File: src/rtl/vga_ctrl.sv
// VGA timing generator: free-running pixel/line counters, combinational
// pixel address for the consumer, and a two-stage output pipeline that
// keeps sync, valid and colour aligned with the consumer's one-clk data latency.
module vga_ctrl #(
   parameter int H_SYNC   = 96,
   parameter int H_BP     = 48,
   parameter int H_ACTIVE = 640,
   parameter int H_FP     = 16,
   parameter int V_SYNC   = 2,
   parameter int V_BP     = 33,
   parameter int V_ACTIVE = 480,
   parameter int V_FP     = 10
) (
   input  logic        clk,
   input  logic        rst,
   input  logic [23:0] vga_data,
   output logic [9:0]  h_addr,
   output logic [9:0]  v_addr,
   output logic        hsync,
   output logic        vsync,
   output logic        valid,
   output logic [7:0]  vga_r,
   output logic [7:0]  vga_g,
   output logic [7:0]  vga_b,
   output logic        frame_tick
);

   localparam int H_TOTAL = H_SYNC + H_BP + H_ACTIVE + H_FP;
   localparam int V_TOTAL = V_SYNC + V_BP + V_ACTIVE + V_FP;

   localparam logic [9:0] H_LAST = 10'(H_TOTAL - 1);
   localparam logic [9:0] V_LAST = 10'(V_TOTAL - 1);
   localparam logic [9:0] HS_END = 10'(H_SYNC);
   localparam logic [9:0] VS_END = 10'(V_SYNC);
   localparam logic [9:0] HA_BEG = 10'(H_SYNC + H_BP);
   localparam logic [9:0] HA_END = 10'(H_SYNC + H_BP + H_ACTIVE);
   localparam logic [9:0] VA_BEG = 10'(V_SYNC + V_BP);
   localparam logic [9:0] VA_END = 10'(V_SYNC + V_BP + V_ACTIVE);

   logic [9:0]  r_h_cnt, r_v_cnt;
   logic [9:0]  w_h_nxt, w_v_nxt;
   logic        w_h_last, w_v_last;
   logic        w_hs, w_vs, w_h_act, w_v_act, w_act;
   logic        r_hs_s1, r_vs_s1, r_act_s1;
   logic        r_hsync, r_vsync, r_valid, r_frame_tick;
   logic [23:0] r_rgb;

   // Next counter position; line counter only moves on the pixel wrap.
   assign w_h_last = (r_h_cnt == H_LAST);
   assign w_v_last = (r_v_cnt == V_LAST);
   assign w_h_nxt  = w_h_last ? 10'd0 : r_h_cnt + 10'd1;
   assign w_v_nxt  = !w_h_last ? r_v_cnt : (w_v_last ? 10'd0 : r_v_cnt + 10'd1);

   // Region decode of the current counter position.
   assign w_hs    = (r_h_cnt < HS_END);
   assign w_vs    = (r_v_cnt < VS_END);
   assign w_h_act = (r_h_cnt >= HA_BEG) && (r_h_cnt < HA_END);
   assign w_v_act = (r_v_cnt >= VA_BEG) && (r_v_cnt < VA_END);
   assign w_act   = w_h_act && w_v_act;

   // Address is zero-latency so the consumer can register its pixel in step
   // with stage 1.
   assign h_addr = w_act ? (r_h_cnt - HA_BEG) : 10'd0;
   assign v_addr = w_act ? (r_v_cnt - VA_BEG) : 10'd0;

   // Position counters; reset aborts the frame and restarts at (0,0).
   always_ff @(posedge clk) begin
      if (rst) begin
         r_h_cnt <= 10'd0;
         r_v_cnt <= 10'd0;
      end else begin
         r_h_cnt <= w_h_nxt;
         r_v_cnt <= w_v_nxt;
      end
   end

   // Frame tick is high exactly while the counters sit at (0,0) after a wrap,
   // so it is computed from the next position.
   always_ff @(posedge clk) begin
      if (rst) r_frame_tick <= 1'b0;
      else     r_frame_tick <= (w_h_nxt == 10'd0) && (w_v_nxt == 10'd0);
   end

   // Stage 1: capture region flags while the consumer fetches the pixel.
   always_ff @(posedge clk) begin
      if (rst) begin
         r_hs_s1  <= 1'b0;
         r_vs_s1  <= 1'b0;
         r_act_s1 <= 1'b0;
      end else begin
         r_hs_s1  <= w_hs;
         r_vs_s1  <= w_vs;
         r_act_s1 <= w_act;
      end
   end

   // Stage 2: drive syncs (active low), valid and blanked colour together.
   always_ff @(posedge clk) begin
      if (rst) begin
         r_hsync <= 1'b1;
         r_vsync <= 1'b1;
         r_valid <= 1'b0;
         r_rgb   <= 24'd0;
      end else begin
         r_hsync <= ~r_hs_s1;
         r_vsync <= ~r_vs_s1;
         r_valid <= r_act_s1;
         r_rgb   <= r_act_s1 ? vga_data : 24'd0;
      end
   end

   assign hsync      = r_hsync;
   assign vsync      = r_vsync;
   assign valid      = r_valid;
   assign vga_r      = r_rgb[23:16];
   assign vga_g      = r_rgb[15:8];
   assign vga_b      = r_rgb[7:0];
   assign frame_tick = r_frame_tick;

endmodule

File: config.mk
export PLATFORM = ihp-sg13g2
export DESIGN_NAME = vga_ctrl
export DESIGN_NICKNAME = d
export VERILOG_FILES = /design/src/rtl/vga_ctrl.sv
export SDC_FILE = /design/constraint.sdc
export NUM_CORES = 1
export LEC_CHECK = 0
export BUFFER_PORTS_ARGS = -buffer_cell sg13g2_buf_2
export CORE_AREA = 35 35 136 139
export DETAILED_ROUTE_END_ITERATION = 10
export DIE_AREA = 0 0 171 174
export PLACE_DENSITY = 0.81
export SLEW_MARGIN = 10
export SYNTH_ARGS = -nofsm -noshare
export SYNTH_HDL_FRONTEND = slang
export SYNTH_SLANG_ARGS = --single-unit
File: constraint.sdc
create_clock -name clk -period 2.7 [get_ports clk]
set_input_delay 0.135 -clock clk [delete_from_list [all_inputs] [get_ports clk]]
set_output_delay 0.135 -clock clk [all_outputs]
set_load 0.01 [all_outputs]
* Word level (Yosys, flattened, before mapping)
Cells that the tools add are included. W data, S select, Z words.
Word-level totals: output and inout bits 48, register bits after elaboration 51, input bits 26, word-level logic and storage cells 37
Cells by class: multiplexer cells 5, reduce and logical (&&, ||, !) cells 7, bitwise logic cells 3, magnitude comparators 6, add/sub/neg operators 4, equality and inequality tests 2
Operators by type and width (count):
- $mux W10 | 5
- $add A10 B1 Y10 const B | 2
- $eq A10 B10 Y1 const B | 2
- $logic_not A10 Y1 | 2
- $lt A10 B10 Y1 const B | 2
- $ge A10 B6 Y1 const B | 1
- $ge A10 B8 Y1 const B | 1
- $lt A10 B2 Y1 const B | 1
- $lt A10 B7 Y1 const B | 1
- $sub A10 B6 Y10 const B | 1
- $sub A10 B8 Y10 const B | 1
- $logic_and A1 B1 Y1 | 4
- $not A1 Y1 | 3
- $reduce_or A2 Y1 | 1

* Longest topological paths before layout
Gate-level depths: netlist of run 1.
depth after elaboration 5, gate-level depth with buffers 9, mapped depth without buffers 5

* Least setup slack after synthesis of run 1
Ideal clock, no wire load.
path type reg-to-output, start point register r_v_cnt[0], end point output port h_addr[5], path slack 1.450 ns, data arrival time 1.115 ns, data required time 2.565 ns, path buffers 4, cell stages (with the launch flop) 10, cell sequence dfrbpq_1 buf_8 and2_1 buf_4 or4_1 buf_4 nor4_2 a21oi_2 buf_8 nor4_2
On the way: word-level cells in the longest chain between the ends 4, elaborated cells between the ends (all ways) 5, classes of those cells 2 x order compare; 1 x mux; 2 x reduce/logical
RTL lines:
- start: declaration | RTL line 40 | logic [9:0] r_h_cnt, r_v_cnt;
- start signal: assignment | RTL line 73 | r_v_cnt <= w_v_nxt;
- $ge A10 B6 Y1 or $lt A10 B10 Y1 (tied branches) | RTL line 58 | assign w_v_act = (r_v_cnt >= VA_BEG) && (r_v_cnt < VA_END);
- $logic_and A1 B1 Y1 (*) | RTL line 58
- $logic_and A1 B1 Y1 (*) | RTL line 59 | assign w_act = w_h_act && w_v_act;
- $mux W10 (*) | RTL line 63 | assign h_addr = w_act ? (r_h_cnt - HA_BEG) : 10'd0;
- end: declaration | RTL line 17 | output logic [9:0] h_addr,
Mark *: on every way between the ends. The rest lies on a longest branch, timed or not.

* Worst setup path after layout of run 1
start point register r_v_cnt[1], end point output port v_addr[2]
On the way: word-level cells in the longest chain between the ends 4, elaborated cells between the ends (all ways) 6, classes of those cells 1 x add/sub; 2 x order compare; 1 x mux; 2 x reduce/logical
RTL lines:
- $ge A10 B6 Y1 or $lt A10 B10 Y1 (tied branches) | RTL line 58
- $logic_and A1 B1 Y1 | RTL line 58
- $logic_and A1 B1 Y1 | RTL line 59
- $mux W10 (*) | RTL line 64 | assign v_addr = w_act ? (r_v_cnt - VA_BEG) : 10'd0;
- end: declaration | RTL line 18 | output logic [9:0] v_addr,
Marks and branches as above.

==> results of run 1 <==
## worst max-delay path by stage
stage	startpoint	end	slack (ps)	depth (start not counted)
after floorplan	r_v_cnt[0]$_SDFF_PP0_	h_addr[5]	1450	9
after global placement	r_v_cnt[1]$_SDFF_PP0_	v_addr[3]	1200	7
after detailed placement	r_v_cnt[1]$_SDFF_PP0_	v_addr[2]	1120	7
after CTS	r_v_cnt[1]$_SDFF_PP0_	v_addr[2]	840	7
after global routing	r_v_cnt[1]$_SDFF_PP0_	h_addr[1]	720	7
final	r_v_cnt[1]$_SDFF_PP0_	v_addr[2]	860	7
## cells in the final DEF, fill, tap and decap left out, drive strengths merged
cell    synthesis  final
buf            21    100
dfrbpq         51     51
tiehi           1     51
and2           28     28
nor2           26     26
nor4           25     25
inv            13     18
xnor2          14     14
nor3           11     11
o21ai          10     10
a21oi           9      9
nand2           9      9
nand3           8      8
nand4           8      8
xor2            7      7
nor2b           6      6
or3             4      4
or2             4      4
and4            4      4
or4             3      3
a22oi           3      3
a21o            2      2
nand2b          1      1
nand3b          1      1
mux2            1      1
and3            1      1
tielo           1      1
## per-stage QoR
step                      util, %  std cells  power, W  hold slack (ps)
after floorplan                 -        322   0.00107              222
after global placement       59.2        392   0.00109              233
after detailed placement     59.2        392   0.00109              245
after CTS                    60.8        406   0.00137             31.1
after global routing         60.8        406   0.00141             15.3
final                        60.8        406   0.00136             42.6
## cell families after synthesis
kind of cell    after synthesis  synth area share [%]
compound gates               24                  4.75
simple gates                139                  31.7
flops                        51                  50.4
buf+inv                      34                  6.40
other cells                   2                 0.293
mux                           1                 0.366
xor+xnor                     21                  6.14
## area by class of cell
type | count | area share, %
flip-flops and latches | 51 | 41.5
multi-input cells | 185 | 35.4
repair buffers | 91 | 13.1
tie cells | 52 | 6.26
clock buffers | 9 | 2.17
inverters | 13 | 1.17
clock inverters | 5 | 0.452
## metal layers
layer   vias up  track usage [%]
Metal1     1183                -
Metal2      988             10.1
Metal3       61             8.58
Metal4        0           0.0436
Metal5        -                0
## state kept, by name, summed over array words and instances (netlist names)
| signal | cells |
|---|---|
| r_rgb | 24 |
| r_h_cnt | 10 |
| hsync | 1 |
| r_v_cnt | 10 |
| r_vs_s1 | 1 |
| r_act_s1 | 1 |
| r_hs_s1 | 1 |
| valid | 1 |
| frame_tick | 1 |
| vsync | 1 |
## report_power, final
part           internal, W  switching, W
sequential         0.00102    0.00000514
clock             0.000128      0.000155
combinational    0.0000176     0.0000294
total              0.00117      0.000189
==> key figures, run 1 <==
Placement
  • Placed cell area: around 5900 um^2
  • Post-DP HPWL: around 8600 um
  • IO buf count: 72
  • Final Wtd Congestion: between 0.5 and 0.6
  • Worst slack, placed: approximately 1100 ps

CTS
  • H-tree levels: 3
  • Post-CTS sizing: 0
  • CTS buffer count: 9
  • Setup repair bufs after CTS: 0
  • Clk sinks: between 50 and 60
  • CTS clk-pin slew, worst paths: 50 ps
  • Cts hold-fix bufs: 0
  • Root Driver: buf_4
  • CTS tree: done
  • Clock buffer depth: 2
  • Worst-Skew Late Latency: between 200 and 250 ps

Synth
  • Flops & latches, synth: between 50 and 60
  • Post-synthesis cell count: between 200 and 300
  • Register area share after synthesis: 50.4%
  • Yosys warns: 1
  • Synth top cells by count: dfrbpq_1 (51), and2_1 (28), nor2_1 (25)
  • Synth area leaders: dfrbpq_1 (50%), nor4_2 (9.7%), and2_1 (5.1%)
  • Most common cell in the netlist: dfrbpq_1
  • Post-synthesis cell area: 4960 um^2
  • Dominant synthesized flop cell: dfrbpq_1
  • Synth cell types: 35
  • Cell taking the most area after synthesis: dfrbpq_1
  • Post-synth top area share: 50.4%
  • Syn Area/Cell: roughly 18 um^2

Floorplanning
  • Die Height: between 150 and 200 um
  • Total core area: a little under 10000 um^2
  • Die Wd: 171 um
  • Ports: 74
  • Well Taps: 0
  • Initial core utilization: between 50 and 60%
  • Die area: roughly 30000 um^2
  • Row count: 26

Timing
  • Final setup fails: 0
  • RSZ-0062 raised after global routing: no
  • Fmax: roughly 0.54 GHz
  • Max-fanout violation count: 0
  • Crit share post-route: about two thirds
  • Final Skew: ~1.3 ps
  • Slew Viols, Final: 0
  • Tmin final: between 1500 and 2000 ps
  • Worst setup margin: between 800 and 900 ps
  • Max-slew headroom: 84.0%
  • Final hold violations: 0
  • Setup TNS: 0 ps
  • Actual slew at the worst max-slew pin: 401 ps

Final layout
  • Final instance area: 6030 um^2
  • N_diodes: 0
  • Storage cell area: 2500 um^2
  • Share of cells above drive strength 1: a little over a quarter
  • Fill count: 517
  • Footprint of the multi-input gates: about 2100 um^2
  • Area growth syn-to-layout: 21.5%
  • Layout Nets: 429

Power and ir drop
  • P_leak: around 270 nW
  • Power Dens Cells: 226 nW/um^2
  • Worst IR Drop VDD: approximately 6.5 mV

Global routing
  • Pin count of the biggest net entering global routing: 9
  • Initial antenna violation count: 0
  • Congestion Overflow GR: 0
  • First-pass GRT wire length: 15500 um
  • Vias in the first global route: ~2200
  • Gr usage total: under 10%

Detailed routing
  • Metal3 routed WL: ~5400 um
  • DR vias: around 2200
  • Drt wl/cell: between 20 and 30 um
  • Vias/cell: approximately 5.5
  • Highest routed layer: Metal4
  • Residual DRC: 0
  • ANT nets after route: 0
  • Routed wire length: ~10000 um
  • Routed wl Metal4: roughly 250 um
  • First-pass DRT Iterations: 4
  • DRT Metal2 WL: between 4000 and 5000 um
  • 1st-iter DRT viols: 137

Hold path
  • WHS Path Cells: 2
  • Hold Crit Class: input pin to flop
  • Hold Crit Start: vga_data[15]
  • WHS Endpoint: r_rgb[15]$_SDFF_PP0_

Setup path
  • R2r startpoint: r_h_cnt[0]$_SDFF_PP0_
  • CP endpoint kind: output pin
  • Worst-case reg-to-reg path depth: 5
  • R2R Path End: frame_tick$_SDFF_PP0_
  • Largest delay contributor family on the critical path: simple AND/OR/NAND/NOR gates
  • Required @ worst endpoint: approximately 2600 ps
  • CP max FO: 8
  • Crit-path slowest cell: or4_1
  • Top cell by count, worst path: nor4_2
  • Critical path buffers and inverters: 2
  • Setup Crit Path Kind: flop to output pin
  • Worst path arrival time: roughly 1700 ps
  • Startpoint types: flop
  • Worst R2R Setup Slack: about 1200 ps
  • Ordered cell list for the critical path: and2_1 -> or4_1 -> nor4_2 -> a21oi_2 -> buf_1 -> nor4_2 -> buf_2
  • CP peak stage delay: approximately 260 ps

Run
  • Max-cap violations: 0

Status
  • Outcome: complete, no violations
(Power assumes the default switching activity.)
==> run 2, diff against run 1 <==
CORE_AREA = 35 35 137 140   (was 35 35 136 139)
DIE_AREA = 0 0 172 175   (was 0 0 171 174)
PLACE_DENSITY = 0.83   (was 0.81)
clock period = 1.53 ns   (was 2.7 ns; I/O delays follow)
==> run 2 against run 1 <==
  * Clock power increased by 78%
  * Via count increased by 8.8%
  * First-iteration DRC count down 45%
  * Register-to-register slack got worse by 1000 ps
  * Cell count grew 12%
  * Sequential share of layout area fell by 3.9 points
  * Critical endpoint is now v_addr[7]
==> key figures, run 2 (synthesized netlist as in run 1, its figures left out) <==
Status
  • Outcome: complete, no violations

Hold path
  • WHS Endpoint: r_act_s1$_SDFF_PP0_
  • Hold Crit Start: rst
  • Hold Crit Class: input pin to flop
  • WHS Path Cells: 2 (unchanged)

Timing
  • RSZ-0062 raised after global routing: yes
  • Slew Viols, Final: 0 (unchanged)
  • Tmin final: 1450 ps
  • Worst setup margin: 84.0 ps (-777 ps)
  • Setup TNS: 0 ps (unchanged)
  • Final Skew: 6.25 ps (+4.94 ps)
  • Final hold violations: 0 (unchanged)
  • Max-fanout violation count: 0 (unchanged)
  • Fmax: 0.692 GHz
  • Max-slew headroom: 86.8% (+2.8 points)
  • Actual slew at the worst max-slew pin: 330 ps (-70.5 ps)
  • Final setup fails: 0 (unchanged)
  • Crit share post-route: a little over nine tenths

Detailed routing
  • Vias/cell: 5.36 (-2.5%)
  • DR vias: 2429 (+8.8%)
  • ANT nets after route: 0 (unchanged)
  • First-pass DRT Iterations: 4 (unchanged)
  • Drt wl/cell: 25.7 um (-0.38%)
  • Routed wire length: 11600 um (+11%)
  • Residual DRC: 0 (unchanged)
  • 1st-iter DRT viols: 75 (-45%)

Setup path
  • Top cell by count, worst path: buf_1
  • Crit-path slowest cell: or4_1
  • Required @ worst endpoint: 1450 ps (-1120 ps)
  • Ordered cell list for the critical path: and2_2 -> or4_1 -> buf_1 -> buf_1 -> a21oi_1 -> xnor2_1 -> nor4_2 -> buf_2
  • Worst R2R Setup Slack: 140 ps (-1050 ps)
  • R2r startpoint: r_h_cnt[6]$_SDFF_PP0_
  • CP peak stage delay: 210 ps (-50 ps)
  • Largest delay contributor family on the critical path: simple AND/OR/NAND/NOR gates
  • CP endpoint kind: output pin
  • R2R Path End: r_v_cnt[6]$_SDFF_PP0_
  • CP max FO: 4 (-4)
  • Startpoint types: flop
  • Worst path arrival time: 1370 ps (-330 ps)
  • Worst-case reg-to-reg path depth: 7 (+2)
  • Critical path buffers and inverters: 3 (+1)
  • Setup Crit Path Kind: flop to output pin

Power and ir drop
  • P_leak: 274 nW (+2.0%)
  • Worst IR Drop VDD: 3.24 mV (-50%)
  • Power share of the clock group: 20.5% (-0.3 points)
  • Power Dens Cells: 368 nW/um^2 (+63%)
  • Sequential power share: 73.9% (-1.8 points)
  • Internal power: 0.00211 W (+80%)
  • Post-route total power: 0.00246 W (+81%)
  • Switching Share: 14.2% (+0.27 points)
  • Comb pwr share: 5.6% (+2.1 points)
  • Net Sw Power: 0.000349 W (+84%)

Floorplanning
  • Ports: 74 (unchanged)
  • Die Height: 175 um (+0.57%)
  • Row count: 27 (+3.8%)
  • Die area: 30100 um^2 (+1.2%)
  • Initial core utilization: 47.8% (-2.3 points)
  • Well Taps: 0 (unchanged)
  • Die Wd: 172 um (+0.58%)
  • Total core area: 10400 um^2 (+4.8%)

Final layout
  • Layout Nets: 476 (+11%)
  • N_diodes: 0 (unchanged)
  • Fill count: 507 (-1.9%)
  • Final Non-Filler Cells: 453 (+12%)
  • Area growth syn-to-layout: 34.6%
  • Top reg by flops: r_rgb
  • Biggest regs: r_rgb x24, r_h_cnt x10, r_v_cnt x10
  • Share of cells above drive strength 1: 27.2% (+0.80 points)
  • Most frequent cells in the layout: buf_2 (74), tiehi (51), dfrbpq_1 (46), buf_1 (34), and2_1 (27)
  • Largest register FFs: 24 (unchanged)
  • Commonest non-fill, non-tap cell in the layout: buf_2
  • Final instance area: 6680 um^2 (+11%)

CTS
  • Clk sinks: 51 (unchanged)
  • CTS tree: done
  • H-tree levels: 3 (unchanged)
  • Clock buffer depth: 2 (unchanged)
  • CTS clk-pin slew, worst paths: 40 ps (about the same)
  • CTS buffer count: 9 (unchanged)
  • Root Driver: buf_4
  • Worst-Skew Late Latency: 230 ps (about the same)

Run
  • Max-cap violations: 0 (unchanged)

Global routing
  • Gr usage total: 5.13% (+0.46 points)
  • Initial antenna violation count: 0 (unchanged)
  • First-pass GRT wire length: 17200 um (+11%)
  • Vias in the first global route: 2491 (+11%)
  • Congestion Overflow GR: 0 (unchanged)
  • Pin count of the biggest net entering global routing: 9 (unchanged)

Placement
  • IO buf count: 72 (unchanged)
  • Post-DP HPWL: 8700 um (+0.70%)
  • Placed cells: 405 (+3.3%)
  • Worst slack, placed: 125 ps (-998 ps)
  • Final Wtd Congestion: 0.581 (+4.5%)
  • Placed cell area: 5980 um^2 (+1.9%)
==> run 2: timing repair <==
action	4_1_cts	5_1_grt
endpoints found under the hold margin	24	0
resized for setup	6	10
hold buffers	24	0
pin swaps	0	8
setup endpoints to repair	17	19
setup buffers	1	9
==> run 2: metal layers <==
layer	up-vias	track usage, %	wire length [um]
Metal4	0	0	187
Metal3	50	9.52	6060
Metal5	-	0	0
Metal2	1101	11.1	5390
Metal1	1278	-	-
==> run 2: final cells by class <==
class / count / area [um^2] / area share, %
clock inverter: 5 / 27.2 / 0.408
inverter: 13 / 70.8 / 1.06
clock buffer: 9 / 131 / 1.96
sequential: 51 / 2510 / 37.6
multi-input combinational: 185 / 2140 / 32.0
timing repair buffer: 138 / 1420 / 21.3
tie: 52 / 377 / 5.65
==> run 2: how the worst max path moves through the flow <==
stage	cells after the start	slack, ps	to	startpoint
finish	8	80	v_addr[7]	r_v_cnt[0]$_SDFF_PP0_
global route	8	-7	h_addr[8]	r_v_cnt[0]$_SDFF_PP0_
floorplan	5	300	frame_tick$_SDFF_PP0_	r_h_cnt[7]$_SDFF_PP0_
detailed placement	7	120	v_addr[4]	r_v_cnt[1]$_SDFF_PP0_
global placement	7	210	h_addr[5]	r_v_cnt[1]$_SDFF_PP0_
CTS	7	5	v_addr[4]	r_v_cnt[1]$_SDFF_PP0_
==> run 2: power by group through the flow <==
| stage | combinational, W | clock (W) | sequential, W |
|---|---|---|---|
| 2_1_floorplan | 0.0000561 | 0 | 0.00184 |
| 3_3_place_gp | 0.0000791 | 0 | 0.00184 |
| 3_5_place_dp | 0.0000811 | 0 | 0.00184 |
| 4_1_cts | 0.000125 | 0.000520 | 0.00182 |
| 5_1_grt | 0.000151 | 0.000574 | 0.00182 |
| 6_report | 0.000137 | 0.000505 | 0.00182 |
==> run 2: metrics by stage <==
step / util (%) / hold WS, ps
floorplan: - / 163
global placement: 57.6 / 227
detailed placement: 57.6 / 228
CTS: 63.2 / 28.8
global route: 64.3 / 27.6
finish: 64.3 / 28.4
